==> src/rtl/rob_sched_pkg.sv <==
// Shared types and defaults for the ROB insert scheduler.
// ROB_DEPTH / ROB_BITWIDTH may be overridden on the command line.
`ifndef ROB_DEPTH
`define ROB_DEPTH 8
`endif
`ifndef ROB_BITWIDTH
`define ROB_BITWIDTH 8
`endif

package rob_sched_pkg;

  typedef enum logic {IDLE, ISSUE} sched_state_e;

  localparam int ROB_SCHED_NREQ     = 4;
  localparam int ROB_SCHED_DEPTH    = `ROB_DEPTH;
  localparam int ROB_SCHED_BITWIDTH = `ROB_BITWIDTH;

  function automatic int rr_next(input int idx, input int n);
    return (idx + 1 >= n) ? 0 : idx + 1;
  endfunction

endpackage

==> src/rtl/rob_ins_scheduler_if.sv <==
// Dispatch, functional-unit and ROB-facing signals of the insert scheduler.
// master = scheduler side, slave = dispatch/FU/ROB environment side.
interface rob_ins_scheduler_if
  import rob_sched_pkg::*;
#(
  parameter int p_depth    = ROB_SCHED_DEPTH,
  parameter int p_ptrwidth = $clog2(p_depth),
  parameter int p_bitwidth = ROB_SCHED_BITWIDTH,
  parameter int p_nreq     = ROB_SCHED_NREQ
) ();

  logic                                  alloc_en;
  logic                                  alloc_cpl;
  logic [p_ptrwidth-1:0]                 alloc_sn;
  logic [p_nreq-1:0]                     req_val;
  logic [p_nreq-1:0][p_ptrwidth-1:0]     req_sn;
  logic [p_nreq-1:0][p_bitwidth-1:0]     req_data;
  logic [p_nreq-1:0]                     req_grant;
  logic                                  rob_ins_en;
  logic                                  rob_ins_cpl;
  logic [p_ptrwidth-1:0]                 rob_ins_sn;
  logic [p_bitwidth-1:0]                 rob_ins_data;
  logic                                  rob_deq_cpl;
  logic [p_ptrwidth:0]                   inflight;

  modport master (
    input  alloc_en, req_val, req_sn, req_data, rob_ins_cpl, rob_deq_cpl,
    output alloc_cpl, alloc_sn, req_grant, rob_ins_en, rob_ins_sn, rob_ins_data, inflight
  );

  modport slave (
    output alloc_en, req_val, req_sn, req_data, rob_ins_cpl, rob_deq_cpl,
    input  alloc_cpl, alloc_sn, req_grant, rob_ins_en, rob_ins_sn, rob_ins_data, inflight
  );

endinterface

==> src/rtl/rob_rr_arbiter.sv <==
// Combinational round-robin pick: first unmasked request at or after ptr_i, with wrap.
// Zero latency; no backpressure (pure function of inputs).
module rob_rr_arbiter #(
  parameter int p_nreq = 4
) (
  input  logic [p_nreq-1:0]         req_i,
  input  logic [$clog2(p_nreq)-1:0] ptr_i,
  input  logic [p_nreq-1:0]         mask_i,
  output logic [p_nreq-1:0]         grant_o,
  output logic [$clog2(p_nreq)-1:0] idx_o,
  output logic                      any_o
);

  localparam int IW = $clog2(p_nreq);

  int            jj;
  logic [IW-1:0] j;
  logic          found;

  always_comb begin
    grant_o = '0;
    idx_o   = '0;
    found   = 1'b0;
    jj      = 0;
    j       = '0;
    for (int i = 0; i < p_nreq; i++) begin
      jj = int'(ptr_i) + i;
      if (jj >= p_nreq) jj = jj - p_nreq;
      j = IW'(jj);
      if (!found && req_i[j] && !mask_i[j]) begin
        found      = 1'b1;
        grant_o[j] = 1'b1;
        idx_o      = j;
      end
    end
    any_o = found;
  end

endmodule

==> src/rtl/rob_ins_scheduler.sv <==
// ROB front end: in-order SN allocation bounded by depth, round-robin share of the insert port.
// Optional ROB_SCHED_BACK2BACK_EN re-arbitrates on completion for one insert per cycle.
module rob_ins_scheduler
  import rob_sched_pkg::*;
#(
  parameter int p_depth    = ROB_SCHED_DEPTH,
  parameter int p_ptrwidth = $clog2(p_depth),
  parameter int p_bitwidth = ROB_SCHED_BITWIDTH,
  parameter int p_nreq     = ROB_SCHED_NREQ
) (
  input logic                 clk,
  input logic                 rst_n,
  rob_ins_scheduler_if.master bus
);

  localparam int IW = $clog2(p_nreq);

  // ---------------- allocator ----------------
  logic [p_ptrwidth-1:0] tail_q, tail_d;
  logic [p_ptrwidth:0]   inflight_q, inflight_d;
  logic                  alloc_ok, deq_ok;

  // rst_n gate keeps alloc_cpl low while reset is held, even with alloc_en high
  assign alloc_ok = rst_n && bus.alloc_en && (inflight_q < (p_ptrwidth+1)'(p_depth));
  assign deq_ok   = bus.rob_deq_cpl && (inflight_q != '0);

  always_comb begin
    tail_d     = alloc_ok ? tail_q + p_ptrwidth'(1) : tail_q;
    inflight_d = inflight_q + (p_ptrwidth+1)'(alloc_ok) - (p_ptrwidth+1)'(deq_ok);
  end

  always_ff @(posedge clk or negedge rst_n) begin
    if (!rst_n) begin
      tail_q     <= '0;
      inflight_q <= '0;
    end else begin
      tail_q     <= tail_d;
      inflight_q <= inflight_d;
    end
  end

  assign bus.alloc_cpl = alloc_ok;
  assign bus.alloc_sn  = tail_q;
  assign bus.inflight  = inflight_q;

  // ---------------- insert scheduler ----------------
  sched_state_e            state_q;
  logic [IW-1:0]           rr_ptr_q, idx_q, idx_nxt, arb_ptr, arb_idx;
  logic [p_nreq-1:0]       grant_q, arb_mask, arb_grant;
  logic                    arb_any;
  logic [p_ptrwidth-1:0]   sn_q;
  logic [p_bitwidth-1:0]   data_q;

  assign idx_nxt = IW'(rr_next(int'(idx_q), p_nreq));

`ifdef ROB_SCHED_BACK2BACK_EN
  // During a completing ISSUE, arbitrate as if rr_ptr had already advanced past idx_q.
  assign arb_ptr  = (state_q == ISSUE) ? idx_nxt : rr_ptr_q;
  assign arb_mask = (state_q == ISSUE) ? grant_q : '0;
`else
  assign arb_ptr  = rr_ptr_q;
  assign arb_mask = '0;
`endif

  rob_rr_arbiter #(.p_nreq(p_nreq)) u_arb (
    .req_i   (bus.req_val),
    .ptr_i   (arb_ptr),
    .mask_i  (arb_mask),
    .grant_o (arb_grant),
    .idx_o   (arb_idx),
    .any_o   (arb_any)
  );

  always_ff @(posedge clk or negedge rst_n) begin
    if (!rst_n) begin
      state_q  <= IDLE;
      rr_ptr_q <= '0;
      idx_q    <= '0;
      grant_q  <= '0;
      sn_q     <= '0;
      data_q   <= '0;
    end else begin
      case (state_q)
        IDLE: begin
          if (arb_any) begin
            idx_q   <= arb_idx;
            grant_q <= arb_grant;
            sn_q    <= bus.req_sn[arb_idx];
            data_q  <= bus.req_data[arb_idx];
            state_q <= ISSUE;
          end
        end
        ISSUE: begin
          if (bus.rob_ins_cpl) begin
            rr_ptr_q <= idx_nxt;
`ifdef ROB_SCHED_BACK2BACK_EN
            if (arb_any) begin
              idx_q   <= arb_idx;
              grant_q <= arb_grant;
              sn_q    <= bus.req_sn[arb_idx];
              data_q  <= bus.req_data[arb_idx];
            end else begin
              state_q <= IDLE;
            end
`else
            state_q <= IDLE;
`endif
          end
        end
        default: state_q <= IDLE;
      endcase
    end
  end

  assign bus.rob_ins_en   = (state_q == ISSUE);
  assign bus.rob_ins_sn   = sn_q;
  assign bus.rob_ins_data = data_q;
  assign bus.req_grant    = (state_q == ISSUE && bus.rob_ins_cpl) ? grant_q : '0;

`ifndef SYNTHESIS
  deq_underflow_a: assert property (@(posedge clk) disable iff (!rst_n)
                                    !(bus.rob_deq_cpl && inflight_q == '0))
    else $warning("rob_deq_cpl with no SN in flight; ignored");
`endif

endmodule

==> src/flat_wrapper.sv <==
// flat-port wrapper written by rule: the top's interface ports become plain ports
module rob_ins_scheduler_flat import rob_sched_pkg::*;
#(
  parameter int p_depth    = ROB_SCHED_DEPTH,
  parameter int p_ptrwidth = $clog2(p_depth),
  parameter int p_bitwidth = ROB_SCHED_BITWIDTH,
  parameter int p_nreq     = ROB_SCHED_NREQ
)
  (clk, rst_n, bus_alloc_en, bus_req_val, bus_req_sn, bus_req_data, bus_rob_ins_cpl, bus_rob_deq_cpl, bus_alloc_cpl, bus_alloc_sn, bus_req_grant, bus_rob_ins_en, bus_rob_ins_sn, bus_rob_ins_data, bus_inflight);
  rob_ins_scheduler_if #(.p_depth(p_depth), .p_ptrwidth(p_ptrwidth), .p_bitwidth(p_bitwidth), .p_nreq(p_nreq)) bus_i ();
  input logic clk;
  input logic rst_n;
  input wire logic [$bits(bus_i.alloc_en)-1:0] bus_alloc_en;
  input wire logic [$bits(bus_i.req_val)-1:0] bus_req_val;
  input wire logic [$bits(bus_i.req_sn)-1:0] bus_req_sn;
  input wire logic [$bits(bus_i.req_data)-1:0] bus_req_data;
  input wire logic [$bits(bus_i.rob_ins_cpl)-1:0] bus_rob_ins_cpl;
  input wire logic [$bits(bus_i.rob_deq_cpl)-1:0] bus_rob_deq_cpl;
  output wire logic [$bits(bus_i.alloc_cpl)-1:0] bus_alloc_cpl;
  output wire logic [$bits(bus_i.alloc_sn)-1:0] bus_alloc_sn;
  output wire logic [$bits(bus_i.req_grant)-1:0] bus_req_grant;
  output wire logic [$bits(bus_i.rob_ins_en)-1:0] bus_rob_ins_en;
  output wire logic [$bits(bus_i.rob_ins_sn)-1:0] bus_rob_ins_sn;
  output wire logic [$bits(bus_i.rob_ins_data)-1:0] bus_rob_ins_data;
  output wire logic [$bits(bus_i.inflight)-1:0] bus_inflight;
  assign bus_i.alloc_en = bus_alloc_en;
  assign bus_i.req_val = bus_req_val;
  assign bus_i.req_sn = bus_req_sn;
  assign bus_i.req_data = bus_req_data;
  assign bus_i.rob_ins_cpl = bus_rob_ins_cpl;
  assign bus_i.rob_deq_cpl = bus_rob_deq_cpl;
  assign bus_alloc_cpl = bus_i.alloc_cpl;
  assign bus_alloc_sn = bus_i.alloc_sn;
  assign bus_req_grant = bus_i.req_grant;
  assign bus_rob_ins_en = bus_i.rob_ins_en;
  assign bus_rob_ins_sn = bus_i.rob_ins_sn;
  assign bus_rob_ins_data = bus_i.rob_ins_data;
  assign bus_inflight = bus_i.inflight;
  rob_ins_scheduler #(.p_depth(p_depth), .p_ptrwidth(p_ptrwidth), .p_bitwidth(p_bitwidth), .p_nreq(p_nreq)) u_core (.clk(clk), .rst_n(rst_n), .bus(bus_i));
endmodule
==> config.mk <==
export PLATFORM = asap7
export DESIGN_NAME = rob_ins_scheduler_flat
export DESIGN_NICKNAME = d
export VERILOG_FILES = /design/src/rtl/rob_sched_pkg.sv /design/src/rtl/rob_ins_scheduler_if.sv /design/src/rtl/rob_rr_arbiter.sv /design/src/rtl/rob_ins_scheduler.sv /design/src/flat_wrapper.sv
export SDC_FILE = /design/constraint.sdc
export NUM_CORES = 1
export LEC_CHECK = 0
export BUFFER_PORTS_ARGS = -buffer_cell BUFx2_ASAP7_75t_R
export CELL_PAD_IN_SITES_DETAIL_PLACEMENT = 1
export CELL_PAD_IN_SITES_GLOBAL_PLACEMENT = 2
export CORE_UTILIZATION = 34
export CORNER = BC
export CTS_CLUSTER_DIAMETER = 8
export DETAILED_ROUTE_END_ITERATION = 7
export GPL_TIMING_DRIVEN = 0
export PLACE_DENSITY_LB_ADDON = 0.1
export SKIP_LAST_GASP = 1
export SYNTH_ARGS = -nofsm -noshare
export SYNTH_HDL_FRONTEND = slang
export SYNTH_SLANG_ARGS = --single-unit
==> constraint.sdc <==
# times in ps, capacitances in fF
create_clock -name clk -period 526 [get_ports clk]
set_clock_uncertainty 10 [all_clocks]
set_input_delay 26.3 -clock clk [delete_from_list [all_inputs] [get_ports clk]]
set_output_delay 26.3 -clock clk [all_outputs]
set_load 2 [all_outputs]
==> run summary, run 1 <==
Status -> completed
Max transition margin -> 0.771
Pwr dens -> 13,000 mW/mm2
Worst skew pair latency -> 38 ps
Total congestion overflow -> 0
Post-CTS Resized -> 0
Area contributors post-synth -> DFFASRHQNx1 (39%), AND2x2 (11%), AO21x1 (6.6%), OA21x2 (5.8%), INVx1 (4.5%)
Layout fillers -> 567
Antenna cells -> 0
Placer's final routability congestion estimate -> 0.543
Hold path cells -> 3
Vias per cell -> 5.72
Area leader, netlist -> DFFASRHQNx1
Worst-Margin Slew -> 73.3 ps
Num CTS Buffers -> 3
DPL Wire Length -> 486 um
Share of the synthesized area in the top cell type -> 0.386
Syn avg cell area -> 0.134 um2
Port Buffers -> 74
RSZ-0062 raised after global routing -> no
MaxCap Viol Count -> 0
Row count -> 32
Adder-Cell Fraction of Synth Area -> 0.00770
Fin. max-slew vios -> 0
Post-route ant nets -> 0
Clock buffer depth -> 2
Setup-failing EPs final -> 0
Crit path max fanout -> 4
Crit Reg-Reg Startpoint -> u_core.bus.inflight[1]
Largest net degree at the start of global routing -> 23
Core Region -> 76.0 um2
Hold Path Origin -> bus_req_data[19]
Xor/xnor share of the synthesized area -> 0.0424
Post-Syn Area -> 26.5 um2
Min-Delay Path Class -> input port to flip-flop
Num ports -> 77
Wire per inst -> 1.65 um
CP endpoint kind -> flip-flop
Kind of critical path -> flip-flop to flip-flop
Net switching power -> 0.170 mW
Minimum clock period -> 243 ps
Fin crit share -> 0.462
Placed Cells -> 362
Worst setup SP type -> flip-flop
Hold Path End -> u_core.bus.rob_ins_data[3]
Die Y-Extent -> 10.8 um
Post-synth cell types -> 29
Largest family of logic cells by synthesized area -> compound AO/OA/AOI/OAI gates
Area after DPL -> 34.9 um2
Data arrival, critical path -> 263 ps
Number of DRC markers in iteration 0 -> 42
Nets -> 365
Die Width -> 10.8 um
Worst R2R Path Depth -> 8
Number of remaining DRC errors -> 0
Setup TNS -> 0 ps
Leakage Power -> 19.1 nW
Post-Synthesis Cells -> 198
Clock power share -> 0.096
Register bit total from synthesis -> 27
Achievable frequency -> 4110 MHz
Share of cells above drive strength 1 -> 0.542
Max VDD drop -> 0.00201 V
Sequential Power Share -> 0.313
Most frequent cells in the layout -> BUFx2 (89), AND2x2 (34), INVx1 (27), DFFASRHQNx1 (27), TIEHIx1 (27)
Reg-to-reg endpoint -> u_core.bus.inflight[2]
Sequential area share after synthesis -> 0.386
Clk pin slew, worst setup/hold paths -> 35 ps
DRT Pass-1 Iters -> 3
Combinational Power Share -> 0.591
Compound-Gate Fraction of Synth Area -> 0.253
Flop2flop setup slack -> 283 ps
Final Hold Viols -> 0
Initial Util -> 0.349
Detailed Route WL -> 616 um
Area grow syn2layout -> 35.6%
Int Pwr -> 0.298 mW
CP required -> 546 ps
Final instance area -> 35.9 um2
First-pass GRT wire length -> 1.01 mm
Switching Share -> 0.363
Die area -> 117 um2
Root Buffer -> BUFx2
CTS tree -> built
Final Instance Count excl. Fillers -> 374
CTS sink cnt -> 27
Routed via count -> 2,139
Simple-Gate Fraction of Synth Area -> 0.219
Htree depth -> 1
Synth warn -> 1
Commonest non-fill, non-tap cell in the layout -> BUFx2
GRT Overall Usage -> 0.0683
Vias in the first global route -> 2,190
[timing repair]
action                                  4_1_cts  5_1_grt
endpoints found under the setup margin        0        0
setup buffers                                 0        0
endpoints found under the hold margin        29        2
hold buffers                                  6        2
[power by group through the flow]
stage | combinational (mW) | clock [mW] | sequential, mW
floorplan | 0.215 | 0 | 0.147
global placement | 0.275 | 0 | 0.149
detailed placement | 0.276 | 0 | 0.150
CTS | 0.279 | 0.0454 | 0.147
global route | 0.290 | 0.0480 | 0.149
finish | 0.276 | 0.0448 | 0.147
[cells in the mapped netlist]
cell type / n
AND2x2: 34
DFFASRHQNx1: 27
INVx1: 27
AO21x1: 20
OA21x2: 15
AND3x1: 8
AO221x2: 7
NOR2x1: 6
XNOR2x2: 6
BUFx6f: 5
NAND2x1: 5
AOI21x1: 4
BUFx2: 4
OAI21x1: 4
OR2x2: 4
AO221x1: 3
OR4x1: 3
AO22x1: 2
AO32x1: 2
BUFx3: 2
OA211x2: 2
AND4x1: 1
AOI221x1: 1
FAx1: 1
NAND2x2: 1
NAND3x1: 1
OR2x4: 1
TIEHIx1: 1
XOR2x2: 1
[state kept, by name (all words and copies together), names as in the netlist]
register,flops
u_core.bus.rob_ins_en,1
u_core.arb_ptr,2
u_core.bus.rob_ins_data,8
u_core.bus.inflight,4
u_core.grant_q,4
u_core.bus.rob_ins_sn,3
u_core.bus.alloc_sn,3
u_core.idx_q,2
[how the worst max path moves through the flow]
stage,start,slack (ps),endpoint,cells past startpoint
finish,u_core.bus.inflight[1],283,u_core.bus.inflight[2],8
detailed placement,rst_n,262,u_core.bus.inflight[2],8
global placement,rst_n,262,u_core.bus.inflight[2],8
floorplan,u_core.bus.inflight[1],288,u_core.bus.inflight[2],8
CTS,u_core.bus.inflight[1],283,u_core.bus.inflight[2],8
global route,u_core.bus.inflight[1],279,u_core.bus.inflight[2],8
[critical path, stage by stage (launching register included)]
cell and delay (ps):
DFFASRHQNx1 55, INVx1 18, OR4x1 32, AND2x2 16, XNOR2x2 19, OR2x2 18
FAx1 17, XNOR2x2 28, XNOR2x2 20
[final cells by class]
type,count,area (um2),share of cell area
clock buffer,4,0.452,0.0126
sequential,27,10.2,0.285
buffer,11,1.20,0.0333
tie,27,1.18,0.0329
timing repair buffer,82,5.98,0.166
multi-input combinational,132,13.9,0.385
tap,64,1.87,0.0519
inverter,27,1.18,0.0329
[cells by family (layout without fill, tap and decap cells)]
kind of cell / after synthesis / count (layout)
adders and majority gates: 1 / 1
xor gates and xnor gates: 7 / 7
AOI/OAI and AO/OA: 60 / 60
DFF: 27 / 27
and+or+nand+nor: 64 / 64
buffers and inverters: 38 / 124
other: 1 / 27
[metrics by stage]
stage / setup slack (ps) / hold slack, ps / util / power (mW)
floorplan: 288 / -0.603 / - / 0.362
global placement: 262 / 31.8 / 0.459 / 0.424
detailed placement: 262 / 32.2 / 0.459 / 0.426
CTS: 283 / 0.0284 / 0.471 / 0.471
global route: 279 / 0.0210 / 0.473 / 0.487
finish: 283 / 2.87 / 0.473 / 0.468
[layer usage]
metal / track usage / share of wire / vias to the layer above / wire length, um
M1: - / - / 856 / -
M2: 0.136 / 0.37 / 1129 / 228
M3: 0.133 / 0.46 / 118 / 285
M4: 0.0429 / 0.12 / 36 / 74
M5: 0.0232 / 0.045 / 0 / 28
M6: 0 / 0 / 0 / 0
M7: 0 / 0 / - / 0
No activity file was read; power rests on OpenSTA's default activity.
==> run 2, diff against run 1 <==
- ABC_AREA: not set -> 1
- CORE_UTILIZATION: 34 -> 33
- clock period: 526 -> 240 ps (I/O delays scaled with it)
==> run 2 against run 1 <==
Wire length grew 57%. Power rose to 4.6 times the previous value. Synthesized cell count increased by 46%. Register-to-register slack got worse by 310 ps. Area after synthesis grew 34%. Combinational power rose to 6.3 times the previous value. Maximum frequency is 7.9% lower. Cell count increased by 56%. Worst setup slack lost 310 ps. The flow now finishes with violations (setup timing).
==> run summary, run 2 <==
Max FFs per register -> 8 (unchanged)
Die Y-Extent -> 12.4 um (+14%)
Area leader, netlist -> DFFASRHQNx1
Minimum clock period -> 264 ps (+21.0 ps)
Placer's final routability congestion estimate -> 0.524 (-3.5%)
Pwr dens -> 39,300 mW/mm2 (+200%)
Clock buffer depth -> 2 (unchanged)
Htree depth -> 1 (unchanged)
First-pass GRT wire length -> 1.54 mm (+53%)
Setup TNS -> -305 ps (-305 ps)
Kind of critical path -> flip-flop to flip-flop
Commonest non-fill, non-tap cell in the layout -> BUFx2
Leakage Power -> 31.6 nW (+65%)
Core Region -> 106 um2 (+39%)
DPL Wire Length -> 656 um (+35%)
Worst R2R Path Depth -> 13 (+5)
Overall power -> 2.14 mW (+360%)
Post-Syn Area -> 35.4 um2 (+34%)
Area grow syn2layout -> 53.8%
Critical Path Sink -> u_core.bus.rob_ins_sn[0]
Share of cells above drive strength 1 -> 0.527 (-0.0154)
Footprint of the multi-input gates -> 22.0 um2 (+59%)
Sequential area share after synthesis -> 0.289 (-0.0974)
Share of the synthesized area in the top cell type -> 0.289 (-0.0974)
Vias in the first global route -> 3,401 (+55%)
DRT Pass-1 Iters -> 3 (unchanged)
Ys flop type -> DFFASRHQNx1
Number of remaining DRC errors -> 0 (unchanged)
Reg-to-reg endpoint -> u_core.bus.rob_ins_sn[0]
Area contributors post-synth -> DFFASRHQNx1 (29%), NAND2x1 (8.4%), OAI21x1 (8.2%), AOI21x1 (7.9%), AND2x2 (6.9%)
Flop2flop setup slack -> -24 ps (-307 ps)
Max VDD drop -> 0.00890 V (+340%)
CTS sink cnt -> 27 (unchanged)
Total congestion overflow -> 0 (unchanged)
RSZ-0062 raised after global routing -> yes
Port Buffers -> 76 (+2.7%)
Number of DRC markers in iteration 0 -> 23 (-45%)
MaxCap Viol Count -> 0 (unchanged)
Most frequent cells in the layout -> BUFx2 (166), INVx1 (44), NAND2x1 (30)
GRT Overall Usage -> 0.0784 (+0.0101)
Wire per inst -> 1.66 um (+0.67%)
Setup ws final -> -24.1 ps (-307 ps)
Achievable frequency -> 3790 MHz (-7.9%)
Post-synth cell types -> 31 (+6.9%)
Async set-reset flop share out of synthesis -> 1.00 (unchanged)
Die Width -> 12.4 um (+14%)
Data arrival, critical path -> 281 ps (+18 ps)
Synth warn -> 1 (unchanged)
Antenna cells -> 0 (unchanged)
Area after DPL -> 44.6 um2 (+28%)
Crit path max fanout -> 7 (+3)
Status -> finished with violations
CP endpoint kind -> flip-flop
Hold path cells -> 6 (+3)
Min-Delay Path Class -> input port to flip-flop
Crit Reg-Reg Startpoint -> u_core.arb_ptr[0]
Post-route ant nets -> 0 (unchanged)
Final instance area -> 54.5 um2 (+52%)
Most common cell in the netlist -> INVx1
Worst skew pair latency -> 39 ps (+2 ps)
Layout fillers -> 821 (+45%)
Detailed Route WL -> 970 um (+57%)
CP max-delay cell -> DFFASRHQNx1
Worst-Margin Slew -> 100 ps (+26.8 ps)
Fin crit share -> 1.10 (+0.638)
Setup-failing EPs final -> 17 (+17)
Clk pin slew, worst setup/hold paths -> 36 ps (about the same)
Final Hold Viols -> 0 (unchanged)
Die area -> 153 um2 (+30%)
Initial Util -> 0.335 (-0.0136)
CP startpoint -> u_core.arb_ptr[0]
Fin. max-slew vios -> 0 (unchanged)
Cell chain of the critical path -> INVx2, BUFx6f, NAND2x1, AOI21x1, NOR2x1, NAND2x1, OAI21x1, NAND2x2, INVx3, BUFx6f, OAI21x1, AOI21x1, NAND2x1
Nets -> 564 (+55%)
Row count -> 38 (+19%)
Max transition margin -> 0.687 (-0.0836)
Critical path's most frequent cell -> NAND2x1
CP required -> 256 ps (-289 ps)
Post-synth top cells -> INVx1 (44), NAND2x1 (34), AND2x2 (28), NOR2x1 (28), DFFASRHQNx1 (27)
Routed via count -> 3,186 (+49%)
Syn avg cell area -> 0.123 um2 (-8.4%)
Num CTS Buffers -> 3 (unchanged)
Largest net degree at the start of global routing -> 28 (+22%)
Failing checks -> setup timing
Worst setup SP type -> flip-flop
Sequential Area -> 10.2 um2 (unchanged)
CTS tree -> built
Root Buffer -> BUFx2
Num ports -> 77 (unchanged)
Register bit total from synthesis -> 27 (unchanged)
Post-Synthesis Cells -> 289 (+46%)
Core Util, Final -> 0.515 (+0.0427)
Vias per cell -> 5.45 (-4.8%)
Largest stage delay, worst path -> 57 ps (about the same)
==> run 2: final cells by class <==
class                   instances  share of cell area
inverters                      47              0.0388
well taps                      76              0.0406
multi-input cells             201               0.403
repair buffers                190               0.270
clock buffers                   4             0.00535
plain buffers                  13              0.0334
flip-flops and latches         27               0.188
tie cells                      27              0.0217
==> run 2: worst min-delay path by stage <==
stage	from	end	slack [ps]
detailed placement	rst_n	u_core.bus.inflight[2]	20
global route	bus_req_sn[4]	u_core.bus.rob_ins_sn[1]	1
finish	bus_req_sn[11]	u_core.bus.rob_ins_sn[2]	0.3
CTS	bus_req_sn[11]	u_core.bus.rob_ins_sn[2]	0.2
global placement	rst_n	u_core.bus.inflight[2]	20
floorplan	rst_n	u_core.arb_ptr[0]	-15
==> run 2: logic make-up after synthesis <==
group | synth area share
AOI/OAI and AO/OA | 0.212
xor gates and xnor gates | 0.0407
adders and majority gates | 0.00576
buffers and inverters | 0.102
DFF | 0.289
other | 0.00123
and+or+nand+nor | 0.349
==> run 2: per-layer routing <==
metal  wire [um]  part of all wire  track usage
M4            67             0.069       0.0239
M3           500              0.52        0.178
M7             0                 0            0
M5            38             0.039       0.0201
M2           364              0.38        0.156
M6             0                 0            0
==> run 2: metrics by stage <==
step           instances  setup slack (ps)  hold slack [ps]
6_report             585             -24.1            0.345
5_1_grt              585             -33.7             1.10
4_1_cts              574             -25.2            0.182
3_5_place_dp         467             -38.5             20.4
3_3_place_gp         467             -38.1             20.4
2_1_floorplan        315             -15.0            -14.9
==> run 2: critical path: cells and delay by family, from the launching register on <==
family          cells  cell delay [ps]
simple gates        5               73
flops               1               57
compound gates      4               52
buf+inv             4               56
==> run 2: report_power, final <==
group	internal, mW	switching (mW)	total, mW	leakage [nW]
clock	0.0225	0.0536	0.0761	0.174
sequential	0.290	0.0475	0.337	3.13
combinational	0.820	0.911	1.73	28.3
total	1.13	1.01	2.14	31.6
==> run 2: what timing repair did <==
action,CTS,global route
gates cloned,1,2
setup endpoints to repair,17,17
pin swaps,15,13
setup buffers,17,9
hold buffers,85,0
resized for setup,8,14
endpoints found under the hold margin,44,0
